File: src/rtl/mux_4bit_2to1.sv
// ============================================================================
// Module      : mux_4bit_2to1
// Description : WIDTH-bit 2:1 bus selector with registered output, registered
//               select and a saturating select-toggle counter.
//               Optional feature macro: MUX_PARITY_EN (adds y_par / y_q_par).
// Revision    : 1.0 - initial release
// ============================================================================
`default_nettype none

module mux_4bit_2to1 #(
  parameter int WIDTH = 4,
  parameter int CNT_W = 8
) (
  input  logic             clk,
  input  logic             rst_n,
  input  logic [WIDTH-1:0] a,
  input  logic [WIDTH-1:0] b,
  input  logic             sel,
  input  logic             hold,
  output logic [WIDTH-1:0] y,
  output logic [WIDTH-1:0] y_q,
  output logic             sel_q,
  output logic [CNT_W-1:0] sel_toggle_cnt
`ifdef MUX_PARITY_EN
  ,
  output logic             y_par,
  output logic             y_q_par
`endif
);

  localparam logic [CNT_W-1:0] c_CNT_MAX = '1;
  localparam logic [CNT_W-1:0] c_CNT_ONE = CNT_W'(1);

  logic [WIDTH-1:0] data_q, data_d;
  logic             sel_reg_q, sel_reg_d;
  logic [CNT_W-1:0] cnt_q, cnt_d;
  logic             w_toggle;
  logic             w_cnt_sat;

  // Pure ?: keeps X-propagation semantics on an unknown select.
  assign y = sel ? b : a;

  assign w_toggle  = (sel != sel_reg_q);
  assign w_cnt_sat = (cnt_q == c_CNT_MAX);

  always_comb begin
    data_d    = data_q;
    sel_reg_d = sel_reg_q;
    cnt_d     = cnt_q;
    if (!hold) begin
      data_d    = y;
      sel_reg_d = sel;
      if (w_toggle && !w_cnt_sat) begin
        cnt_d = cnt_q + c_CNT_ONE;
      end
    end
  end

  always_ff @(posedge clk or negedge rst_n) begin
    if (!rst_n) begin
      data_q    <= '0;
      sel_reg_q <= 1'b0;
      cnt_q     <= '0;
    end else begin
      data_q    <= data_d;
      sel_reg_q <= sel_reg_d;
      cnt_q     <= cnt_d;
    end
  end

  assign y_q            = data_q;
  assign sel_q          = sel_reg_q;
  assign sel_toggle_cnt = cnt_q;

`ifdef MUX_PARITY_EN
  logic y_par_q, y_par_d;

  assign y_par = ^y;

  always_comb begin
    y_par_d = y_par_q;
    if (!hold) begin
      y_par_d = ^y;
    end
  end

  always_ff @(posedge clk or negedge rst_n) begin
    if (!rst_n) begin
      y_par_q <= 1'b0;
    end else begin
      y_par_q <= y_par_d;
    end
  end

  assign y_q_par = y_par_q;
`endif

endmodule

`default_nettype wire

File: config.mk
export PLATFORM = ihp-sg13g2
export DESIGN_NAME = mux_4bit_2to1
export DESIGN_NICKNAME = d
export VERILOG_FILES = /design/src/rtl/mux_4bit_2to1.sv
export SDC_FILE = /design/constraint.sdc
export NUM_CORES = 1
export LEC_CHECK = 0
export ABC_AREA = 0
export BUFFER_PORTS_ARGS = -buffer_cell sg13g2_buf_2
export CORE_AREA = 20 20 83 86
export DETAILED_ROUTE_END_ITERATION = 8
export DIE_AREA = 0 0 103 106
export GPL_TIMING_DRIVEN = 0
export PLACE_DENSITY = 0.64
export RECOVER_POWER = 25
export SKIP_CTS_REPAIR_TIMING = 1
export SYNTH_ARGS = -nofsm -noshare
export SYNTH_HDL_FRONTEND = slang
export SYNTH_SLANG_ARGS = --single-unit
File: constraint.sdc
create_clock -name clk -period 1.8 [get_ports clk]
set_clock_uncertainty 0.2 [all_clocks]
set_input_delay 0.36 -clock clk [delete_from_list [all_inputs] [get_ports clk]]
set_output_delay 0.36 -clock clk [all_outputs]
set_load 0.01 [all_outputs]
==> results of run 1 <==
==> logic make-up after synthesis <==
kind of cell,after synthesis,share of synthesized area
simple gates,19,0.160
xor+xnor,3,0.0352
flops,13,0.515
buf+inv,4,0.0513
mux,13,0.198
compound gates,4,0.0411
==> through the flow <==
stage	util	hold WS, ps
after floorplan	-	110
after global placement	0.393	109
after detailed placement	0.399	109
after CTS	0.407	136
after global routing	0.406	144
final	0.406	131
==> critical path: stages <==
cell and delay, ps:
buf_1 70, buf_1 110, buf_1 180, nor4_1 200, mux2_1 200
==> sequential cells by signal, indices dropped and copies added (netlist names) <==
| register | count |
|---|---|
| sel_q | 1 |
| sel_toggle_cnt | 8 |
| y_q | 4 |
==> per-layer routing <==
layer / GRT usage / share of wire / vias up
Metal2: 0.0938 / 0.60 / 215
Metal4: 0 / 0.012 / 0
Metal3: 0.0444 / 0.39 / 9
Metal5: 0 / 0 / -
Metal1: - / - / 280
==> power by group through the flow <==
| stage | Clock, mW | Sequential [mW] | Combinational, mW |
|---|---|---|---|
| 3_3_place_gp | 0 | 0.548 | 0.188 |
| 5_1_grt | 0.108 | 0.549 | 0.204 |
| 6_report | 0.0959 | 0.541 | 0.185 |
| 4_1_cts | 0.0998 | 0.542 | 0.193 |
| 2_1_floorplan | 0 | 0.553 | 0.0897 |
| 3_5_place_dp | 0 | 0.550 | 0.192 |
==> final cells by class <==
| class | instances | area share |
|---|---|---|
| buffer | 2 | 0.0343 |
| multi-input combinational | 39 | 0.350 |
| clock inverter | 1 | 0.00355 |
| timing repair buffer | 30 | 0.172 |
| clock buffer | 3 | 0.0178 |
| sequential | 13 | 0.415 |
| inverter | 2 | 0.00710 |
==> worst min-delay path by stage <==
stage                             end  slack [ps]  depth (start not counted)
floorplan           sel_toggle_cnt[2]         110                          1
global placement    sel_toggle_cnt[2]         110                          1
detailed placement  sel_toggle_cnt[2]         110                          1
CTS                            y_q[2]         140                          1
global route                   y_q[0]         140                          1
finish              sel_toggle_cnt[2]         130                          1
==> synthesized netlist by cell type (all sizes together) <==
master  instances  share of area
nand2b          6          0.044
inv             2         0.0088
nor2b           1         0.0073
nand3b          1          0.010
a21o            1          0.010
xor2            2          0.023
nor4            2          0.026
mux2           13           0.20
dfrbpq         13           0.51
o21ai           1         0.0073
nand2           3          0.018
xnor2           1          0.012
nand4           1         0.0088
nor3            2          0.015
a221oi          2          0.023
nand3           1         0.0073
buf             2          0.043
and4            2          0.023
==> results_dict.tcl, run 1 <==
set metrics [dict create \
    min_from "sel_toggle_cnt[2]" \
    cp.required_ps 1680 \
    vdd_drop_max_uv 1530 \
    tritoncts.num_buffers 3 \
    htreeDepth 1 \
    timing.final.ws_setup_ps 557 \
    final_area_um2 1530 \
    synth_fp_nets 68 \
    post-route-period-util 0.691 \
    via_count 504 \
    cts_root_buffer "buf_2" \
    die_h_um 106 \
    well_tap_count 0 \
    routedWlPerCell_um 27.4 \
    cp-end-kind "flop" \
    reg2reg_depth 3 \
    place.gp.congestion 0.474 \
    dp_cells 86 \
    drive_above_1_share 0.389 \
    area_growth_syn_to_layout_pct 23.9 \
    synth_seq_cells 13 \
    postPlaceCellArea_um2 1500 \
    ant_nets 0 \
    antenna_found_initial 0 \
    grt_setup_unrepaired "no" \
    r2r-end "sel_toggle_cnt[6]" \
    drt-vias-per-instance 5.60 \
    die_width_um 103 \
    pwr-share-comb 0.226 \
    p_clk_frac 0.117 \
    metal2_length_um 1480 \
    clock-sinks 13 \
    switching_share 0.237 \
    grt_pass1_wl_um 3640 \
    slew_viol_final 0 \
    p_sw_mw 0.195 \
    seq_area_frac_synth 0.515 \
    crit_fanout 8 \
    synthCells 56 \
    finalPower_mw 0.822 \
    seqPwrFrac 0.658 \
    seqCellArea_um2 637 \
    metal3RoutedLength_um 955 \
    tritoncts "done" \
    layout_commonest_cell "buf_2" \
    max-clock-path-buffers 2 \
    rr_startpoint "sel_toggle_cnt[1]" \
    setup-tns-final_ps 0 \
    p_int_mw 0.627 \
    insertion_delay_ps 180 \
    totalWireLength_um 2460 \
    outcome "completed" \
    p_leak_nw 147 \
    avgSynthCellArea_um2 22.1 \
    cp-start-kind "input port" \
    dr.first_iter.drc_count 53 \
    grt.total_usage 0.0327 \
    ys.warnings.count 1 \
    start_util 0.328 \
    ys_types 21 \
    hold_class "reg2reg" \
    power_density_nw_per_um2 536 \
    clkSlewWorstSetupHoldPaths_ps 80 \
    r2r_slack_ps 590 \
    setup_viol 0 \
    layout_min_cycle_time_ps 1240 \
    endpoint "sel_toggle_cnt[5]" \
    ioPinCount 29 \
    overflow 0 \
    route.detailed.drc 0 \
    num_rows 16 \
    die_area_um2 10900 \
    hold_viol 0 \
    firstDrtPassIters 4 \
    port_buffers 27 \
    place_hpwl_um 1990 \
    nFillCells 238 \
    wl_metal4_um 29 \
    core_um2 3770 \
    final_cell_mix "buf_2 (28), dfrbpq_1 (13), mux2_1 (8), buf_1 (6), nand2b_1 (6)" \
    drv_fanout 0 \
    worstMarginPinSlew_ps 248 \
    fmax_mhz 804 \
    grt_pass1_vias 547 \
    startpoint "hold" \
    grt_max_degree 9 \
    multi_input_area_um2 537 \
    layout.cells.non_filler 90 \
    cp.arrival_ps 1120 \
    slew_headroom 0.901 \
    place_ws_ps 364 \
    synth.cell_area_um2 1240 \
    crit_type "in2reg" \
    insertedDiodeCount 0 \
    max_cap_viol_count 0 \
    fin_nets 103 \
]
No activity file was read; power rests on OpenSTA's default activity.
==> run 2: changes to the inputs <==
Settings changed: ABC_AREA 0 to 1, PLACE_DENSITY 0.64 to 0.69.
Clock period 1.8 ns to 1 ns, I/O delays scaled along.
==> run 2 against run 1 <==
The run now ends with setup timing unresolved. First-iteration DRC count is 57% lower. Combinational power is 99% higher. Synthesized cell count is 39% higher. Critical path depth is 1 higher. Worst hold slack worse by 78 ps. Count of clock-buffer cells in the layout stayed put. Core utilization is 4.6 points higher. Synthesized area is 6.7% higher. Critical path type is now reg2reg.
==> results_dict.tcl, run 2 <==
set metrics [dict create \
    grt_pass1_vias 601 \
    r2r_slack_ps -160 \
    slowest_stage "dfrbpq_2" \
    drt-vias-per-instance 5.27 \
    synth.cell_area_um2 1320 \
    p_int_mw 1.10 \
    pwr-share-comb 0.255 \
    start_util 0.350 \
    ioPinCount 29 \
    seqPwrFrac 0.635 \
    synth.most_common_cell "nand2_1" \
    synth_seq_cells 13 \
    slew_viol_final 0 \
    synth_ff_type "dfrbpq_1" \
    worstMarginPinSlew_ps 218 \
    die_h_um 106 \
    dr.first_iter.drc_count 23 \
    route.detailed.drc 0 \
    drive_above_1_share 0.467 \
    via_count 632 \
    hold_class "in2reg" \
    seqCellArea_um2 644 \
    critical_path.max_stage_delay_ps 240 \
    place_hpwl_um 2040 \
    antenna_found_initial 0 \
    synth_fp_nets 90 \
    r2r-end "sel_toggle_cnt[1]" \
    synth_top_area_frac 0.482 \
    ant_nets 0 \
    hold_depth 2 \
    grt_setup_unrepaired "yes" \
    grt_max_degree 9 \
    synth_area_leaders "dfrbpq_1 (48%), nand2_1 (9.9%), mux2_2 (7.6%)" \
    cp.arrival_ps 1020 \
    hold_ws_ps 53.1 \
    well_tap_count 0 \
    clock-sinks 13 \
    nFillCells 243 \
    yosysTopAreaCell "dfrbpq_1" \
    max-clock-path-buffers 2 \
    area_growth_syn_to_layout_pct 29.3 \
    die_area_um2 10900 \
    crit_fanout 7 \
    post-route-period-util 1.16 \
    firstDrtPassIters 4 \
    dp_cells 107 \
    place.gp.congestion 0.559 \
    startpoint "sel_toggle_cnt[0]" \
    synth_common_cells "nand2_1 (18), dfrbpq_1 (13), nand3_1 (9)" \
    p_leak_nw 135 \
    power_density_nw_per_um2 847 \
    core_um2 3770 \
    layout_min_cycle_time_ps 1160 \
    min_from "sel" \
    fmax_mhz 860 \
    slew_headroom 0.913 \
    crit_type "reg2reg" \
    metal3RoutedLength_um 1140 \
    insertion_delay_ps 170 \
    layout.cells.non_filler 120 \
    routedWlPerCell_um 21.8 \
    multi_input_area_um2 631 \
    overflow 0 \
    ys_types 16 \
    grt_pass1_wl_um 3790 \
    die_width_um 103 \
    violations "setup timing" \
    insertedDiodeCount 0 \
    num_rows 16 \
    crit_chain "nand3_1, nor3_2, nand2_2, buf_1, nand3_1, nand2_1" \
    ys.warnings.count 1 \
    htreeDepth 1 \
    hold_end "sel_q" \
    wl_metal4_um 25 \
    p_clk_frac 0.110 \
    outcome "complete, but fails checks" \
    tritoncts.num_buffers 3 \
    p_sw_mw 0.347 \
    cp-start-kind "flop" \
    hold_viol 0 \
    clkSlewWorstSetupHoldPaths_ps 70 \
    metal2_length_um 1450 \
    totalWireLength_um 2610 \
    seq_area_frac_synth 0.482 \
    layout_commonest_cell "buf_2" \
    cp-end-kind "flop" \
    reg2reg_depth 6 \
    largest_reg_flops 8 \
    switching_share 0.240 \
    cts_root_buffer "buf_2" \
    drv_fanout 0 \
    tritoncts "done" \
    crit_top_cell "nand3_1" \
    setup_viol 8 \
    vdd_drop_max_uv 12000 \
    grt.total_usage 0.0317 \
    max_cap_viol_count 0 \
    fin_nets 133 \
    avgSynthCellArea_um2 16.9 \
    port_buffers 27 \
    final_cell_mix "buf_2 (30), nand2_1 (13), buf_1 (11)" \
    rr_startpoint "sel_toggle_cnt[0]" \
    cp.required_ps 860 \
    synthCells 78 \
    timing.final.ws_setup_ps -163 \
]
[run 2: power groups by stage]
stage / Sequential [mW] / Combinational (mW) / Clock, mW
2_1_floorplan: 0.932 / 0.161 / 0
3_3_place_gp: 0.923 / 0.305 / 0
3_5_place_dp: 0.927 / 0.311 / 0
4_1_cts: 0.915 / 0.312 / 0.168
5_1_grt: 0.931 / 0.409 / 0.183
6_report: 0.919 / 0.369 / 0.159
[run 2: kinds of logic after synthesis]
| kind of cell | synth area share |
|---|---|
| DFF | 0.482 |
| muxes | 0.130 |
| buffers and inverters | 0.0563 |
| xor gates and xnor gates | 0.0330 |
| and+or+nand+nor | 0.298 |
[run 2: worst max-delay path by stage]
stage	endpoint	slack (ps)	cells past startpoint
floorplan	sel_toggle_cnt[3]	-50	6
global placement	sel_toggle_cnt[6]	-120	7
detailed placement	sel_toggle_cnt[3]	-140	6
CTS	sel_toggle_cnt[3]	-170	6
global route	sel_toggle_cnt[1]	-220	6
finish	sel_toggle_cnt[1]	-160	6
[run 2: worst max-delay path: cells and delay by family (launching register included)]
family	cells	cell delay, ps
and+or+nand+nor	5	510
DFF	1	240
buffers and inverters	1	100
[run 2: routing by layer]
metal / share of wire / track usage / vias to the layer above
Metal2: 0.55 / 0.0791 / 268
Metal1: - / - / 350
Metal5: 0 / 0 / -
Metal4: 0.0096 / 0 / 0
Metal3: 0.44 / 0.0517 / 14
[run 2: layout make-up]
class / instances / share of cell area
Multi-Input combinational cell: 55 / 0.370
Timing Repair Buffer: 38 / 0.190
Buffer: 1 / 0.0138
Sequential cell: 13 / 0.377
Clock buffer: 3 / 0.0159
Clock inverter: 1 / 0.00319
Inverter: 9 / 0.0298
[run 2: metrics by stage]
stage / area, µm² / power, mW / setup WS (ps) / TNS (ps) / util
CTS: 1620 / 1.39 / -170 / -1050 / 0.429
global route: 1710 / 1.52 / -217 / -1370 / 0.452
detailed placement: 1590 / 1.24 / -139 / -939 / 0.420
finish: 1710 / 1.45 / -163 / -877 / 0.452
global placement: 1570 / 1.23 / -119 / -794 / 0.416
floorplan: 1330 / 1.09 / -51.9 / -305 / -
==> run 3: changes to the inputs <==
Settings changed: CORE_AREA 20 20 83 86 to 24 24 87 90, CTS_CLUSTER_DIAMETER from default to 60, DIE_AREA 0 0 103 106 to 0 0 111 114.
==> run 3 against run 2 <==
The run still ends with setup timing unresolved. Sequential power is 0.7% lower. Via count is 6.3% lower. Maximum frequency is 3.9% higher. Sequential share of layout area is 0.71 points higher. Critical path type unchanged. Flip-flop and latch count stayed put. First-iteration DRC count is 48% higher. Final cell count is 3.3% lower. Clock power is 3% higher. Global-route usage is 0.071 points lower. Worst hold slack worse by 5.0 ps. Combinational power is 12% lower. Non-clock buffer count is 4 lower.
==> results_dict.tcl, run 3 (synthesis results as in run 2) <==
set metrics [dict create \
    outcome "complete, but fails checks" \
    violations "setup timing" \
    crit_fanout 5 \
    route.detailed.drc 0 \
    well_tap_count 0 \
    grt_pass1_vias 614 \
    firstDrtPassIters 3 \
    max_cap_viol_count 0 \
    timing.final.ws_setup_ps -120 \
    port_buffers 27 \
    multi_input_area_um2 610 \
    vdd_drop_max_uv 4400 \
    drv_fanout 0 \
    place.gp.congestion 0.528 \
    clock-sinks 13 \
    cp.required_ps 860 \
    ioPinCount 29 \
    dr.first_iter.drc_count 34 \
    drive_above_1_share 0.431 \
    slew_headroom 0.908 \
    metal3RoutedLength_um 1140 \
    htreeDepth 1 \
    die_area_um2 12700 \
    hold_class "in2reg" \
    max-clock-path-buffers 2 \
    metal2_length_um 1550 \
    clkSlewWorstSetupHoldPaths_ps 70 \
    grt_pass1_wl_um 4130 \
    insertion_delay_ps 170 \
    num_rows 16 \
    via_count 592 \
    fmax_mhz 893 \
    place_hpwl_um 2250 \
    grt_setup_unrepaired "yes" \
    tritoncts.num_buffers 3 \
    overflow 0 \
    ant_nets 0 \
    start_util 0.347 \
    seqCellArea_um2 642 \
    antenna_found_initial 0 \
    worstMarginPinSlew_ps 230 \
    wl_metal4_um 0 \
    post-route-period-util 1.12 \
    final_cell_mix "buf_2 (30), nand2_1 (18), dfrbpq_1 (10), inv_1 (9), nand3_1 (9)" \
    power_density_nw_per_um2 840 \
    tritoncts "done" \
    layout_min_cycle_time_ps 1120 \
    hold_viol 0 \
    largest_reg_flops 8 \
    insertedDiodeCount 0 \
    die_width_um 111 \
    area_growth_syn_to_layout_pct 26.5 \
    cp.arrival_ps 980 \
    cp-start-kind "flop" \
    setup_viol 8 \
    totalWireLength_um 2690 \
    p_leak_nw 140 \
    routedWlPerCell_um 23.2 \
    die_h_um 114 \
    grt_max_degree 9 \
    slew_viol_final 0 \
    grt.total_usage 0.0310 \
    place_ws_ps -142 \
    cts_root_buffer "buf_2" \
    fin_nets 129 \
    nFillCells 242 \
    cp-end-kind "flop" \
    setup-tns-final_ps -583 \
    crit_type "reg2reg" \
    layout_commonest_cell "buf_2" \
    drt-vias-per-instance 5.10 \
    core_um2 3800 \
]
==> run 3: layout make-up <==
class	instances	area share
multi-input cells	55	0.365
inverters	9	0.0304
clock inverters	1	0.00326
flip-flops and latches	13	0.384
clock buffers	3	0.0163
plain buffers	1	0.0141
repair buffers	34	0.187
==> run 3: per-stage QoR <==
step                area [µm²]  total power, mW  instances  utilization  hold slack [ps]
floorplan                 1330             1.09         78            -             97.0
global placement          1570             1.23        105        0.413              106
detailed placement        1590             1.24        107        0.417              111
CTS                       1620             1.40        111        0.426             43.0
global route              1670             1.50        116        0.439             41.7
finish                    1670             1.40        116        0.439             48.1
==> run 3: layer usage <==
layer | global-route usage | part of all wire
Metal2 | 0.0806 | 0.58
Metal3 | 0.0477 | 0.42
Metal4 | 0 | 0
Metal5 | 0 | 0
==> run 3: critical path, stage by stage (launching register included) <==
cell and delay, ps:
dfrbpq_2 230, nand3_1 140, nor3_2 140, nand2_2 110
buf_1 90, nand2_1 30, nand2_1 50, nand2_1 30
==> run 3: worst paths after layout <==
path                                     endpoint         startpoint  cells past startpoint  slack, ps
max in group asynchronous       sel_toggle_cnt[0]              rst_n                      2        310
min in group asynchronous                  y_q[3]              rst_n                      2        180
worst min-delay path                        sel_q                sel                      2         50
worst min register to register  sel_toggle_cnt[7]  sel_toggle_cnt[6]                      2        130
worst max register to register  sel_toggle_cnt[4]  sel_toggle_cnt[1]                      7       -120
worst max-delay path            sel_toggle_cnt[4]  sel_toggle_cnt[1]                      7       -120
==> run 3: where the power goes <==
| part | internal, mW | total (mW) | switching [mW] |
|---|---|---|---|
| Clock | 0.0633 | 0.164 | 0.100 |
| Combinational | 0.178 | 0.326 | 0.148 |
| Sequential | 0.831 | 0.913 | 0.0826 |
| Total | 1.07 | 1.40 | 0.331 |
